### src/rtl/param_decoder_scan.sv
`default_nettype none
// ============================================================================
// Module      : param_decoder_scan
// Description : Registered N-to-2^N decoder with polarity select, enable and
//               an autonomous one-hot/one-cold scan mode with programmable dwell.
// Revision    : 1.0 - initial release
// ============================================================================
module param_decoder_scan #(
    parameter int IN_W       = 3,
    parameter int ACTIVE_LOW = 0,
    parameter int HOLD_CYC   = 4
) (
    input  logic                    clk,
    input  logic                    rst_n,
    input  logic                    en,
    input  logic                    mode,
    input  logic                    sel_valid,
    input  logic [IN_W-1:0]         sel,
    output logic [(1 << IN_W)-1:0]  dec_out,
    output logic [IN_W-1:0]         cur_idx,
    output logic                    wrap,
    output logic                    busy
);

    localparam int OUT_W = 1 << IN_W;
    localparam int CNT_W = (HOLD_CYC > 1) ? $clog2(HOLD_CYC) : 1;

    localparam logic             c_AL         = (ACTIVE_LOW != 0);
    localparam logic [OUT_W-1:0] c_INACT      = {OUT_W{c_AL}};
    localparam logic [CNT_W-1:0] c_DWELL_LAST = CNT_W'(HOLD_CYC - 1);

    localparam logic [1:0] c_ST_IDLE   = 2'd0;
    localparam logic [1:0] c_ST_DIRECT = 2'd1;
    localparam logic [1:0] c_ST_SCAN   = 2'd2;

    logic [1:0]       r_state;
    logic [CNT_W-1:0] r_dwell;
    logic [IN_W-1:0]  r_cur_idx;
    logic [OUT_W-1:0] r_dec;
    logic             r_wrap;
    logic             r_busy;

    logic [1:0]       w_state_nxt;
    logic [CNT_W-1:0] w_dwell_nxt;
    logic [IN_W-1:0]  w_idx_nxt;
    logic [OUT_W-1:0] w_dec_nxt;
    logic             w_wrap_nxt;
    logic             w_busy_nxt;
    logic [IN_W-1:0]  w_idx_inc;
    logic             w_dwell_done;

    function automatic logic [OUT_W-1:0] f_active(input logic [IN_W-1:0] idx);
        logic [OUT_W-1:0] v;
        v      = c_INACT;
        v[idx] = ~c_AL;
        return v;
    endfunction

    assign w_idx_inc    = r_cur_idx + 1'b1;
    assign w_dwell_done = (r_dwell == c_DWELL_LAST);

    always_ff @(posedge clk) begin
        if (!rst_n) begin
            r_state   <= c_ST_IDLE;
            r_dwell   <= '0;
            r_cur_idx <= '0;
            r_dec     <= c_INACT;
            r_wrap    <= 1'b0;
            r_busy    <= 1'b0;
        end else begin
            r_state   <= w_state_nxt;
            r_dwell   <= w_dwell_nxt;
            r_cur_idx <= w_idx_nxt;
            r_dec     <= w_dec_nxt;
            r_wrap    <= w_wrap_nxt;
            r_busy    <= w_busy_nxt;
        end
    end

    always_comb begin
        w_state_nxt = r_state;
        if (!en) begin
            w_state_nxt = c_ST_IDLE;
        end else if (mode) begin
            w_state_nxt = c_ST_SCAN;
        end else begin
            w_state_nxt = c_ST_DIRECT;
        end
    end

    // Values computed here are what the registers present one cycle later.
    always_comb begin
        w_dwell_nxt = '0;
        w_idx_nxt   = r_cur_idx;
        w_dec_nxt   = r_dec;
        w_wrap_nxt  = 1'b0;
        w_busy_nxt  = 1'b0;
        case (w_state_nxt)
            c_ST_IDLE: begin
                w_dec_nxt = c_INACT;
            end
            c_ST_DIRECT: begin
                if (sel_valid) begin
                    w_idx_nxt = sel;
                    w_dec_nxt = f_active(sel);
                end
            end
            c_ST_SCAN: begin
                w_busy_nxt = 1'b1;
                if (r_state != c_ST_SCAN) begin
                    w_idx_nxt = '0;
                    w_dec_nxt = f_active('0);
                end else if (w_dwell_done) begin
                    w_idx_nxt  = w_idx_inc;
                    w_dec_nxt  = f_active(w_idx_inc);
                    w_wrap_nxt = (r_cur_idx == {IN_W{1'b1}});
                end else begin
                    w_dwell_nxt = r_dwell + 1'b1;
                end
            end
            default: begin
                w_dec_nxt = c_INACT;
            end
        endcase
    end

    assign dec_out = r_dec;
    assign cur_idx = r_cur_idx;
    assign wrap    = r_wrap;
    assign busy    = r_busy;

endmodule
`default_nettype wire
### config.mk
export PLATFORM = ihp-sg13g2
export DESIGN_NAME = param_decoder_scan
export DESIGN_NICKNAME = d
export VERILOG_FILES = /design/src/rtl/param_decoder_scan.sv
export SDC_FILE = /design/constraint.sdc
export NUM_CORES = 1
export LEC_CHECK = 0
export BUFFER_PORTS_ARGS = -buffer_cell sg13g2_buf_2
export CORE_AREA = 20 20 83 86
export CTS_CLUSTER_SIZE = 5
export DETAILED_ROUTE_END_ITERATION = 10
export DIE_AREA = 0 0 103 106
export PLACE_DENSITY = 0.76
export SLEW_MARGIN = 0
export SYNTH_ARGS = -nofsm -noshare
export SYNTH_HDL_FRONTEND = slang
export SYNTH_SLANG_ARGS = --single-unit
### constraint.sdc
create_clock -name clk -period 1.96 [get_ports clk]
set_input_delay 0.294 -clock clk [delete_from_list [all_inputs] [get_ports clk]]
set_output_delay 0.294 -clock clk [all_outputs]
set_load 0.05 [all_outputs]
### ihp-sg13g2_excerpts/config.mk
# Excerpt of ihp-sg13g2/config.mk
# The design's config.mk overrides what is set with ?=.
export DONT_USE_CELLS += \
sg13g2_lgcp_1 \
sg13g2_sighold \
sg13g2_slgcp_1 \
sg13g2_dfrbp_2
export CORE_MARGIN ?= 17.5
export PLACE_DENSITY ?= 0.65
export MIN_ROUTING_LAYER    ?= Metal2
export MAX_ROUTING_LAYER    ?= Metal5
### ihp-sg13g2_excerpts/tech.lef
# Excerpt of ihp-sg13g2/lef/sg13g2_tech.lef
LAYER Metal1
  TYPE ROUTING ;
  DIRECTION HORIZONTAL ;
  PITCH 0.42 ;
  WIDTH 0.16 ;
END Metal1
LAYER Metal2
  TYPE ROUTING ;
  DIRECTION VERTICAL ;
  PITCH 0.48 ;
  WIDTH 0.20 ;
END Metal2
LAYER Metal3
  TYPE ROUTING ;
  DIRECTION HORIZONTAL ;
  PITCH 0.42 ;
  WIDTH 0.20 ;
END Metal3
LAYER Metal4
  TYPE ROUTING ;
  DIRECTION VERTICAL ;
  PITCH 0.48 ;
  WIDTH 0.20 ;
END Metal4
LAYER Metal5
  TYPE ROUTING ;
  DIRECTION HORIZONTAL ;
  PITCH 0.42 ;
  WIDTH 0.20 ;
END Metal5
# Excerpt of ihp-sg13g2/lef/sg13g2_stdcell.lef
SITE CoreSite
  CLASS CORE ;
  SIZE 0.48 BY 3.78 ;
END CoreSite
### ihp-sg13g2_excerpts/setRC.tcl
# Excerpt of ihp-sg13g2/setRC.tcl
# Resistance in kohm and capacitance in pF, per um of wire. Final timing uses extracted values instead.
set_layer_rc -layer Metal2 -resistance 2.53519E-03 -capacitance 1.69121E-04
set_layer_rc -layer Metal3 -resistance 1.54329E-03 -capacitance 1.82832E-04
set_layer_rc -layer Metal4 -resistance 6.31424E-04 -capacitance 1.66454E-04
set_layer_rc -layer Metal5 -resistance 6.84051E-04 -capacitance 8.57431E-05
set_wire_rc -signal -resistance 2.07259E-03 -capacitance 1.73072E-04
set_wire_rc -clock -resistance 2.48603E-03 -capacitance 1.44812E-04
### ihp-sg13g2_excerpts/cells.lib
/* Parts of the Liberty data used for synthesis and timing (excerpt, values as in the source).
   Cells: for some kinds of gate, the type with the most total area after synthesis of run 1. It
   also covers part of the worst setup path after synthesis of run 1. Some of that path's arcs have
   their delay table, in full. Other cells, attributes and tables are omitted. */
/* ihp-sg13g2/lib/sg13g2_stdcell_typ_1p20V_25C.lib */
library (sg13g2_stdcell_typ_1p20V_25C) {
  delay_model : table_lookup;
  capacitive_load_unit (1,pf);
  leakage_power_unit : "1pW";
  time_unit : "1ns";
  voltage_unit : "1V";
  nom_temperature : 25;
  nom_voltage : 1.2;
  operating_conditions (sg13g2_stdcell_typ_1p20V_25C) {
    process : 1;
    temperature : 25;
    voltage : 1.2;
  }
  lu_table_template (TIMING_DELAY_7x7ds1) {
    variable_1 : input_net_transition;
    variable_2 : total_output_net_capacitance;
  }
  cell (sg13g2_a21oi_1) {
    area : 9.072;
    cell_leakage_power : 114.477;
    pin (Y) {
      direction : "output";
      function : "!((A1*A2)+B1)";
    }
    pin (A1) {
      direction : "input";
      capacitance : 0.00301392;
    }
    pin (A2) {
      direction : "input";
      capacitance : 0.00304949;
    }
    pin (B1) {
      direction : "input";
      capacitance : 0.00287829;
    }
  }
  cell (sg13g2_buf_4) {
    area : 14.5152;
    cell_leakage_power : 337.354;
    pin (X) {
      direction : "output";
      function : "A";
    }
    pin (A) {
      direction : "input";
      capacitance : 0.00370215;
    }
  }
  cell (sg13g2_buf_8) {
    area : 23.5872;
    pin (X) {
      direction : "output";
      function : "A";
      timing () {
        related_pin : "A";
        timing_sense : positive_unate;
        timing_type : combinational;
        cell_fall (TIMING_DELAY_7x7ds1) {
          index_1 ("0.0186, 0.0966, 0.174, 0.3294, 0.6408, 1.263, 2.5074");
          index_2 ("0.001, 0.1872, 0.312, 0.5184, 0.864, 1.44, 2.4");
          values ( \
            "0.0630408, 0.128584, 0.164302, 0.222447, 0.319423, 0.480942, 0.749679", \
            "0.100198, 0.166951, 0.202729, 0.260967, 0.357986, 0.519298, 0.787991", \
            "0.124937, 0.193854, 0.229647, 0.287936, 0.384826, 0.546217, 0.814808", \
            "0.160674, 0.234479, 0.270332, 0.328381, 0.425315, 0.58644, 0.855168", \
            "0.209615, 0.292884, 0.329405, 0.386781, 0.483137, 0.643491, 0.912004", \
            "0.270826, 0.368124, 0.405768, 0.465241, 0.5607, 0.720198, 0.98756", \
            "0.347584, 0.465706, 0.509064, 0.569767, 0.666411, 0.82741, 1.09411" \
          );
        }
      }
    }
    pin (A) {
      direction : "input";
      capacitance : 0.00856578;
    }
  }
  cell (sg13g2_dfrbpq_1) {
    area : 48.9888;
    cell_leakage_power : 510.516;
    pin (Q) {
      direction : "output";
      function : "IQ";
    }
    pin (CLK) {
      direction : "input";
      capacitance : 0.00276968;
    }
    pin (D) {
      direction : "input";
      capacitance : 0.00141962;
    }
    pin (RESET_B) {
      direction : "input";
      capacitance : 0.00508666;
    }
    ff (IQ,IQN) {
      clear : "RESET_B'";
      clocked_on : "CLK";
      next_state : "D";
    }
  }
  cell (sg13g2_nand2_1) {
    area : 7.2576;
    cell_leakage_power : 81.2456;
    pin (Y) {
      direction : "output";
      function : "!(A*B)";
    }
    pin (A) {
      direction : "input";
      capacitance : 0.00288593;
    }
    pin (B) {
      direction : "input";
      capacitance : 0.00297812;
    }
  }
  cell (sg13g2_nand2b_2) {
    area : 14.5152;
    pin (Y) {
      direction : "output";
      function : "!(!A_N*B)";
      timing () {
        related_pin : "B";
        timing_sense : negative_unate;
        timing_type : combinational;
        cell_fall (TIMING_DELAY_7x7ds1) {
          index_1 ("0.0186, 0.0966, 0.174, 0.3294, 0.6408, 1.263, 2.5074");
          index_2 ("0.001, 0.0468, 0.078, 0.1296, 0.216, 0.36, 0.6");
          values ( \
            "0.0274965, 0.129096, 0.195818, 0.305778, 0.489816, 0.795967, 1.30659", \
            "0.0485484, 0.170376, 0.237851, 0.348011, 0.532262, 0.838785, 1.34963", \
            "0.0602434, 0.206255, 0.277839, 0.389677, 0.573805, 0.880281, 1.39175", \
            "0.0761152, 0.262702, 0.346226, 0.467526, 0.655995, 0.963397, 1.47363", \
            "0.099079, 0.347005, 0.453088, 0.598841, 0.810331, 1.13004, 1.64208", \
            "0.131598, 0.468002, 0.607383, 0.796731, 1.05601, 1.42521, 1.97253", \
            "0.178514, 0.631787, 0.824381, 1.07649, 1.41881, 1.88333, 2.53376" \
          );
        }
      }
    }
    pin (A_N) {
      direction : "input";
      capacitance : 0.00219968;
    }
    pin (B) {
      direction : "input";
      capacitance : 0.00561566;
    }
  }
  cell (sg13g2_nor4_1) {
    area : 10.8864;
    cell_leakage_power : 99.7618;
    pin (Y) {
      direction : "output";
      function : "!(A+B+C+D)";
    }
    pin (A) {
      direction : "input";
      capacitance : 0.00298675;
    }
    pin (B) {
      direction : "input";
      capacitance : 0.003003;
    }
    pin (C) {
      direction : "input";
      capacitance : 0.00297233;
    }
    pin (D) {
      direction : "input";
      capacitance : 0.00283259;
    }
  }
}
---- Use of the excerpt's cells after synthesis of run 1 ----
cells by type
  cell type                      number  total area (µm²)
  dfrbpq_1                       16      783.8
  nor4_1                         16      174.2
  a21oi_1                        11      99.8
  buf_4                          4       58.1
  nand2_1                        8       58.1
  buf_8                          2       47.2
  nand2b_2                       1       14.5
  types not in the excerpt (20)  59      593.2
  all cells                      117     1,828.8

---- Worst setup path after synthesis of run 1, arc by arc ----
OpenSTA, ideal clock, no wires.
start of the path
  path type ............................... register to register
  clock arrival at the launching flip-flop .. 0.0000 ns
arc by arc
  cell type  timing arc  transitions  slew at the input (ns)  load (pF)  cell delay (ns)  arrival at the output (ns)
  dfrbpq_1   CLK->Q      rise->rise   0.0000                  0.0580     0.3088           0.3088
  nand2b_2   B->Y        rise->fall   0.2418                  0.0084     0.0937           0.4024
  buf_8      A->X        fall->fall   0.0721                  0.0329     0.0999           0.5024
  nor3_2     B->Y        fall->rise   0.0295                  0.0237     0.1698           0.6722
  nor4_1     A->Y        rise->fall   0.1861                  0.0058     0.1060           0.7782
  nor3_2     B->Y        fall->rise   0.0702                  0.0014     0.0828           0.8610
at the end point
  data arrival time ....................... 0.8610 ns
  data required time ...................... 1.8330 ns
  slack ................................... 0.9720 ns

==> results of run 1 <==
==> area by class of cell <==
type	instances	area [um^2]
repair buffers	28	240
tie cells	16	116
fillers	216	1660
inverters	5	27.2
flip-flops and latches	16	784
clock buffers	5	45.4
multi-input cells	89	905
==> path summary, 6_finish.rpt <==
kind / from / endpoint / slack [ns] / depth (start not counted)
max reg2reg: r_state[1] / dec_out[7] / 0.88 / 5
max: r_state[1] / dec_out[7] / 0.88 / 5
min reg2reg: dec_out[0] / dec_out[0] / 0.30 / 2
min: rst_n / dec_out[0] / 0.29 / 3
==> cells by family (layout without fill, tap and decap cells) <==
| logic type | count (synthesis) | in the layout | synth area share, % |
|---|---|---|---|
| other | 1 | 16 | 0.397 |
| buffers and inverters | 11 | 38 | 7.24 |
| AO/OA/AOI/OAI | 20 | 20 | 10.6 |
| AND/OR/NAND/NOR | 67 | 67 | 37.3 |
| XOR/XNOR | 2 | 2 | 1.59 |
| flip-flops | 16 | 16 | 42.9 |
==> routing by layer <==
metal	wire length [um]	track usage, %	vias up
Metal3	1430	6.68	22
Metal1	-	-	503
Metal4	105	0	0
Metal5	0	0	-
Metal2	1980	13.6	415
==> sequential cells by signal, indices dropped and copies added (netlist names) <==
| signal | flops |
|---|---|
| wrap | 1 |
| dec_out | 8 |
| r_dwell | 2 |
| cur_idx | 3 |
| r_state | 2 |
==> where the power goes <==
group          internal, W  total [W]  switching [W]
clock network    0.0000504   0.000122      0.0000716
registers         0.000455   0.000461     0.00000532
logic            0.0000302  0.0000935      0.0000633
==> through the flow <==
stage | worst slack [ns] | utilization, % | hold slack [ns] | instances | cell area [um^2]
finish | 0.881 | 56.1 | 0.288 | 159 | 2120
global route | 0.763 | 56.1 | 0.273 | 159 | 2120
CTS | 0.871 | 56.1 | 0.277 | 159 | 2120
detailed placement | 0.736 | 54.9 | 0.288 | 154 | 2070
global placement | 0.787 | 54.9 | 0.287 | 154 | 2070
floorplan | 0.972 | - | 0.277 | 132 | 1940
==> worst min-delay path, cell delays in order <==
cell,delay [ns]
buf_2,0.08
nand2_1,0.04
nor3_1,0.04
==> synthesized netlist by cell type <==
| cell | instances |
|---|---|
| nand2_2 | 1 |
| a21o_1 | 1 |
| nand2b_1 | 4 |
| dfrbpq_1 | 16 |
| tiehi | 1 |
| a21oi_1 | 11 |
| nand3_1 | 5 |
| nand2b_2 | 1 |
| or2_2 | 2 |
| nand2_1 | 8 |
| xnor2_1 | 2 |
| a221oi_1 | 1 |
| and2_1 | 2 |
| nor4_1 | 16 |
| nor2_1 | 9 |
| nand4_1 | 1 |
| nand3b_1 | 1 |
| nor2b_1 | 1 |
| nor2_2 | 1 |
| or2_1 | 1 |
| buf_8 | 2 |
| buf_4 | 4 |
| nor3_2 | 8 |
| o21ai_1 | 5 |
| a22oi_1 | 2 |
| nor3_1 | 6 |
| inv_1 | 5 |
==> qor.txt, run 1 <==
Root buf cell: buf_2
Initial Utilization: 48.5%
Status: finished, final reports clean
Commonest non-fill, non-tap cells in the layout: buf_2, nor4_1, dfrbpq_1, tiehi, a21oi_1
Req. time, crit path: 2.03 ns
DIE AREA: 10,900 um^2
Cell family with most CP delay: simple AND/OR/NAND/NOR gates
Setup violators final: 0
First-pass detailed-route iteration total: 4
Antenna-violating nets left: 0
Ant diodes: 0
Via Count: 940
Max-fanout violation count: 0
Final hold vios: 0
Post-detail-place hpwl: 2.81 mm
Chip height: 106 um
Setup TNS Final: 0 ns
Unique masters post-synth: 27
Data arrival, critical path: 1.14 ns
Final Wtd Congestion: 0.490
Slowest CP cell: dfrbpq_1
Tapcells: 0
CP Capture Type: flip-flop
Clock Pin Slew Worst Setup and Hold Paths: 0.05 ns
CTS sink count: 16
Worst slew margin: 89.2%
Initial antenna violation count: 0
Most common cell after layout, fill and taps aside: buf_2
Synth Instances: 117
Maximum clock path buffer count: 2
Synth Cell Area: 1830 um^2
Largest area contributor in the netlist: dfrbpq_1
CTS Hold Bufs: 0
Crit-path max FO: 8
WP buf/inv: 1
Setup Skew: 0.00666 ns
Vias per inst: 5.91
Pwr Density: 319 nW/um^2
Power consumption: 0.000676 W
Core ar.: 3770 um^2
I/O pin count: 21
Global-route wire length before repair: 5.60 mm
# port buffers: 20
Worst-Skew Late Latency: 0.19 ns
Max Slew Vio Count: 0
Syn. warnings: 1
Rows: 16
Post-CTS Setup Bufs: 0
WL final: 3.51 mm
Largest net degree at the start of global routing: 9
Number of buffers created by CTS: 5
Syn_area_per_cell: 15.6 um^2
Vias in the first global route: 927
Ratio of final minimum period to clock period: 55.0%
Worst setup path category: flip-flop to flip-flop
Slew @ Worst Pin: 0.270 ns
Synth area leaders: dfrbpq_1, nor4_1, nor3_2, a21oi_1, nor2_1
Max-capacitance violation count: 0
H-tree depth: 2
Initial DRC Count: 147
Critical path launch point type: flip-flop
WL/cell: 22.1 um
Unrepaired setup endpoints after global routing: false
Peak supply drop: 2180 uV
Register area share after synthesis: 42.9%
DRC viols: 0
Cts repair resizes: 0
Area Growth Syn to Fin: 15.8%
Share of the synthesized area in the top cell type: 42.9%
Net count of the finished layout: 169
CTS tree: built
Total Routing Usage GR: 4.80%
Remaining global-route overflow: 0
Register bit total from synthesis: 16
Min cycle time layout: 1.08 ns
Class of the worst hold path: input port to flip-flop
F_max: 927 MHz
Leak: 111 nW
Critical path cell sequence: nor2b_1, nand3_1, buf_1, a21oi_1, nor3_2
CP max stage delay: 0.21 ns
Chip Width: 103 um
Share of layout cells above drive strength 1: 23.9%
Note: power is estimated with default switching activity, not from simulation.
==> run 2, diff against run 1 <==
Clock period 1.96 ns to 1.05 ns, I/O delays scaled along.
==> qor.txt, run 2 (synthesized netlist as in run 1, its figures left out) <==
Max-fanout violation count: 0 (unchanged)
Remaining global-route overflow: 0 (unchanged)
Commonest non-fill, non-tap cells in the layout: buf_2, dfrbpq_1, tiehi
Rows: 16 (unchanged)
GRT Max-Usage Layer: Metal2
Clock Pin Slew Worst Setup and Hold Paths: 0.05 ns (about the same)
Setup violators final: 0 (unchanged)
Critical path cell sequence: nand2b_2, buf_2, nor4_1, nor4_1, nor3_2
Worst-Skew Late Latency: 0.18 ns (about the same)
Number of flip-flops in the largest register: 8 (unchanged)
Global-route wire length before repair: 6.18 mm (+10%)
Max-capacitance violation count: 0 (unchanged)
First-pass detailed-route iteration total: 4 (unchanged)
WP buf/inv: 1 (unchanged)
Req. time, crit path: 1.10 ns (-0.93 ns)
CTS Hold Bufs: 0 (unchanged)
Share of layout cells above drive strength 1: 26.3% (+2.4 points)
Crit-path max FO: 6 (-2)
Finished Core Util: 56.7% (+0.63 points)
Vias per inst: 6.31 (+6.8%)
Data arrival, critical path: 1.10 ns (-0.04 ns)
Metal4 usage: 0% (unchanged)
Cell family with most CP delay: simple AND/OR/NAND/NOR gates
DIE AREA: 10,900 um^2 (unchanged)
CP max stage delay: 0.24 ns (+0.03 ns)
Total Routing Usage GR: 5.22% (+0.42 points)
Vias in the first global route: 1,000 (+7.9%)
Initial antenna violation count: 0 (unchanged)
Antenna-violating nets left: 0 (unchanged)
Worst slew margin: 89.9% (+0.73 points)
Chip height: 106 um (unchanged)
WL Metal4: 152 um (+45%)
Root buf cell: buf_2
Ant diodes: 0 (unchanged)
Initial DRC Count: 116 (-21%)
Leak: 108 nW (-3.2%)
Wl on Metal2: 2.09 mm (+5.7%)
Power consumption: 0.00126 W (+86%)
Post-detail-place hpwl: 3.00 mm (+6.8%)
Tapcells: 0 (unchanged)
Pwr Density: 589 nW/um^2 (+84%)
Number of buffers created by CTS: 5 (unchanged)
Min cycle time layout: 1.05 ns (-0.0327 ns)
# port buffers: 20 (unchanged)
WL final: 3.79 mm (+7.9%)
Net count of the finished layout: 170 (+0.59%)
Critical path launch point type: flip-flop
Setup Skew: 0.00801 ns (+0.00135 ns)
Worst setup path category: flip-flop to flip-flop
Chip Width: 103 um (unchanged)
Status: finished, final reports clean
Final hold vios: 0 (unchanged)
H-tree depth: 2 (unchanged)
Final Wtd Congestion: 0.488 (-0.37%)
Slew @ Worst Pin: 0.252 ns (-0.0182 ns)
Metal3 Use GR: 7.44% (+0.76 points)
F_max: 956 MHz (+3.1%)
Metal2 usage in global routing: 14.5% (+0.97 points)
WL Metal3: 1.54 mm (+7.9%)
Initial Utilization: 48.5% (unchanged)
Class of the worst hold path: input port to flip-flop
Largest net degree at the start of global routing: 9 (unchanged)
Most used cell, CP: nor4_1
CTS sink count: 16 (unchanged)
Ratio of final minimum period to clock period: 99.6% (+45 points)
Maximum clock path buffer count: 2 (unchanged)
CTS tree: built
DRC viols: 0 (unchanged)
Setup TNS Final: 0 ns (unchanged)
CP Capture Type: flip-flop
Via Count: 1,010 (+7.4%)
Most common cell after layout, fill and taps aside: buf_2
Peak supply drop: 4140 uV (+90%)
Max Slew Vio Count: 0 (unchanged)
WL/cell: 23.7 um (+7.2%)
I/O pin count: 21 (unchanged)
Slowest CP cell: nor4_1
Core ar.: 3770 um^2 (unchanged)
Area Growth Syn to Fin: 17.1%
## run 2: path summary, 6_finish.rpt
check | start | end | slack (ns) | depth (start not counted)
worst min-delay path | rst_n | r_dwell[0] | 0.16 | 3
worst min register to register | dec_out[0] | dec_out[0] | 0.29 | 2
worst max register to register | r_state[0] | dec_out[3] | 0.004 | 5
worst max-delay path | r_state[0] | dec_out[3] | 0.004 | 5
## run 2: layer usage
metal	share of wire (%)	up-vias
Metal4	4.0	2
Metal2	55	469
Metal1	-	506
Metal3	41	33
Metal5	0.11	-
## run 2: area by class of cell
class / count / area [um^2]
Fill cell: 228 / 1630
Multi-Input combinational cell: 89 / 916
Sequential cell: 16 / 784
Timing Repair Buffer: 29 / 252
Tie cell: 16 / 116
Clock buffer: 5 / 45.4
Inverter: 5 / 27.2
## run 2: what timing repair did
action,4_1_cts,5_1_grt
setup endpoints to repair,0,5
setup buffers,0,0
gates resized for setup,0,3
## run 2: worst min-delay path, stage by stage
cell and delay, ns:
buf_2 0.08, nand2_1 0.05, nor2_1 0.03
## run 2: report_power, final
part           switching [W]  total [W]  internal [W]
logic               0.000119   0.000176     0.0000573
registers          0.0000146   0.000865      0.000850
clock network       0.000125   0.000219     0.0000939
## run 2: metrics by stage
stage / area, um^2 / cells / hold slack (ns) / setup WS [ns]
5_1_grt: 2140 / 160 / 0.156 / -0.0321
3_5_place_dp: 2080 / 155 / 0.281 / 0.0536
4_1_cts: 2130 / 160 / 0.158 / 0.0549
6_report: 2140 / 160 / 0.164 / 0.00405
3_3_place_gp: 2080 / 155 / 0.286 / 0.0613
2_1_floorplan: 1940 / 132 / 0.247 / 0.0620
==> run 3, diff against run 2 <==
--- a/config.mk
+++ b/config.mk
@@ -8,5 +8,5 @@
 export BUFFER_PORTS_ARGS = -buffer_cell sg13g2_buf_2
 export CORE_AREA = 20 20 83 86
-export CTS_CLUSTER_SIZE = 5
+export CTS_CLUSTER_SIZE = 4
 export DETAILED_ROUTE_END_ITERATION = 10
 export DIE_AREA = 0 0 103 106
==> constraint.sdc (replaced) <==
create_clock -name clk -period 1.05 [get_ports clk]
set_input_delay 0.0525 -clock clk [delete_from_list [all_inputs] [get_ports clk]]
set_output_delay 0.0525 -clock clk [all_outputs]
set_load 0.05 [all_outputs]
==> qor.txt, run 3 (synthesized netlist as in run 1, its figures left out) <==
Max-fanout violation count: 0 (unchanged)
Class of the worst hold path: input port to flip-flop
Tapcells: 0 (unchanged)
Total Routing Usage GR: 4.99% (-0.23 points)
Sw frac: 20.9% (+0.34 points)
WL/cell: 22.9 um (-3.4%)
Rows: 16 (unchanged)
Crit-path max FO: 7 (+1)
Data arrival, critical path: 1.05 ns (-0.05 ns)
Most common cell after layout, fill and taps aside: buf_2
Ratio of final minimum period to clock period: 94.5% (-5.1 points)
CTS sink count: 16 (unchanged)
Initial antenna violation count: 0 (unchanged)
Max Slew Vio Count: 0 (unchanged)
H-tree depth: 2 (unchanged)
Cell Area, Placed: 2090 um^2 (+0.26%)
Number of buffers created by CTS: 5 (unchanged)
Leak: 109 nW (+1.4%)
Core ar.: 3770 um^2 (unchanged)
Final hold vios: 0 (unchanged)
I/O pin count: 21 (unchanged)
Slowest CP cell: nor4_1
Most used cell, CP: nor4_1
Final Wtd Congestion: 0.497 (+1.9%)
DIE AREA: 10,900 um^2 (unchanged)
CP Capture Type: flip-flop
Comb pwr share: 13.7% (-0.3 points)
Worst setup margin: 0.0578 ns (+0.0538 ns)
Critical path launch point type: flip-flop
Final instance area: 2130 um^2 (-0.34%)
WL Metal3: 1.54 mm (+0.33%)
Initial DRC Count: 132 (+14%)
Clock Pin Slew Worst Setup and Hold Paths: 0.05 ns (about the same)
Area Growth Syn to Fin: 16.7%
Antenna-violating nets left: 0 (unchanged)
# port buffers: 20 (unchanged)
F_max: 1010 MHz (+5.4%)
Setup violators final: 0 (unchanged)
Via Count: 979 (-3.1%)
Placement Setup Slack: 0.0806 ns (+0.0270 ns)
Slew @ Worst Pin: 0.259 ns (+0.00684 ns)
Finished Core Util: 56.5% (-0.19 points)
Root buf cell: buf_2
Vias per inst: 6.08 (-3.7%)
Share of layout cells above drive strength 1: 24.2% (-2.0 points)
Unrepaired setup endpoints after global routing: true
Req. time, crit path: 1.11 ns (about the same)
Clock power share: 18.1% (+0.7 points)
Number of flip-flops in the largest register: 8 (unchanged)
WP buf/inv: 1 (unchanged)
Status: finished, final reports clean
Worst setup path category: flip-flop to flip-flop
Internal: 0.00100 W (about the same)
Cell family with most CP delay: simple AND/OR/NAND/NOR gates
WL final: 3.68 mm (-2.8%)
Worst slew margin: 89.7% (-0.27 points)
Setup Skew: 0.00570 ns (-0.00231 ns)
Initial Utilization: 48.5% (unchanged)
Wl on Metal2: 1.86 mm (-11%)
Maximum clock path buffer count: 2 (unchanged)
First-pass detailed-route iteration total: 4 (unchanged)
CTS Hold Bufs: 0 (unchanged)
DRC viols: 0 (unchanged)
Post-CTS Setup Bufs: 0 (unchanged)
Fillers: 221 (-3.1%)
Vias in the first global route: 958 (-4.2%)
Net count of the finished layout: 171 (+0.59%)
Max-capacitance violation count: 0 (unchanged)
Chip height: 106 um (unchanged)
Global-route wire length before repair: 5.82 mm (-5.8%)
Chip Width: 103 um (unchanged)
WL Metal4: 282 um (+86%)
Worst-Skew Late Latency: 0.19 ns (about the same)
Commonest non-fill, non-tap cells in the layout: buf_2, nor4_1, dfrbpq_1, tiehi, a21oi_1
Min cycle time layout: 0.992 ns (-0.0538 ns)
Sequential share of power: 68.3% (-0.3 points)
Largest net degree at the start of global routing: 9 (unchanged)
Pwr Density: 593 nW/um^2 (+0.71%)
Peak supply drop: 5040 uV (+22%)
CP max stage delay: 0.21 ns (-0.03 ns)
Critical path cell sequence: nand2b_2, buf_1, nor4_1, nor4_1, nor3_2
Remaining global-route overflow: 0 (unchanged)
CTS tree: built
Ant diodes: 0 (unchanged)
Post-detail-place hpwl: 2.88 mm (-3.8%)
Psw: 0.000264 W (+2.0%)
Power consumption: 0.00127 W (+0.37%)
run 3: cell types whose count changed in the layout (fill, tap and decap cells not counted), sizes merged:
| cell | delta |
|---|---|
| buf | +1 |
run 3: final cells by class:
type / count / area [um^2] / area share [%]
Tie cell: 16 / 116 / 5.44
Multi-Input combinational cell: 89 / 905 / 42.4
Clock buffer: 5 / 45.4 / 2.13
Sequential cell: 16 / 784 / 36.7
Inverter: 5 / 27.2 / 1.28
Timing Repair Buffer: 30 / 256 / 12.0
run 3: path summary, 6_finish.rpt:
kind / start / endpoint / slack [ns] / depth (start not counted)
hold reg to reg: dec_out[0] / dec_out[0] / 0.29 / 2
setup / recovery: r_state[0] / dec_out[3] / 0.06 / 5
hold / removal: rst_n / dec_out[0] / 0.06 / 3
setup reg to reg: r_state[0] / dec_out[3] / 0.06 / 5
run 3: what timing repair did:
item                                    CTS  global route
hold endpoints to repair                  0             0
resized for setup                         0             1
endpoints found under the setup margin    0             7
run 3: per-layer routing:
layer | GRT usage (%) | vias to the layer above | share of wire, %
Metal1 | - | 508 | -
Metal2 | 14.0 | 427 | 50
Metal3 | 7.04 | 44 | 42
Metal4 | 0 | 0 | 7.7
Metal5 | 0 | - | 0
run 3: worst reg2reg max path: cells and delay by family, from the launching register on:
kind,cells,stage delay [ns]
flops,1,0.19
buf+inv,1,0.14
simple gates,4,0.53
run 3: power groups by stage:
stage               Clock [W]  Sequential, W  Combinational, W
floorplan                   0       0.000908         0.0000896
global placement            0       0.000875          0.000169
detailed placement          0       0.000876          0.000172
CTS                  0.000243       0.000863          0.000172
global route         0.000267       0.000865          0.000187
finish               0.000229       0.000864          0.000173
run 3: stage by stage:
stage                     std cells  setup TNS, ns  hold WS (ns)
after floorplan                 132              0         0.142
after global placement          156              0         0.247
after detailed placement        156              0         0.252
after CTS                       161              0        0.0447
after global routing            161        -0.0468        0.0408
final                           161              0        0.0598
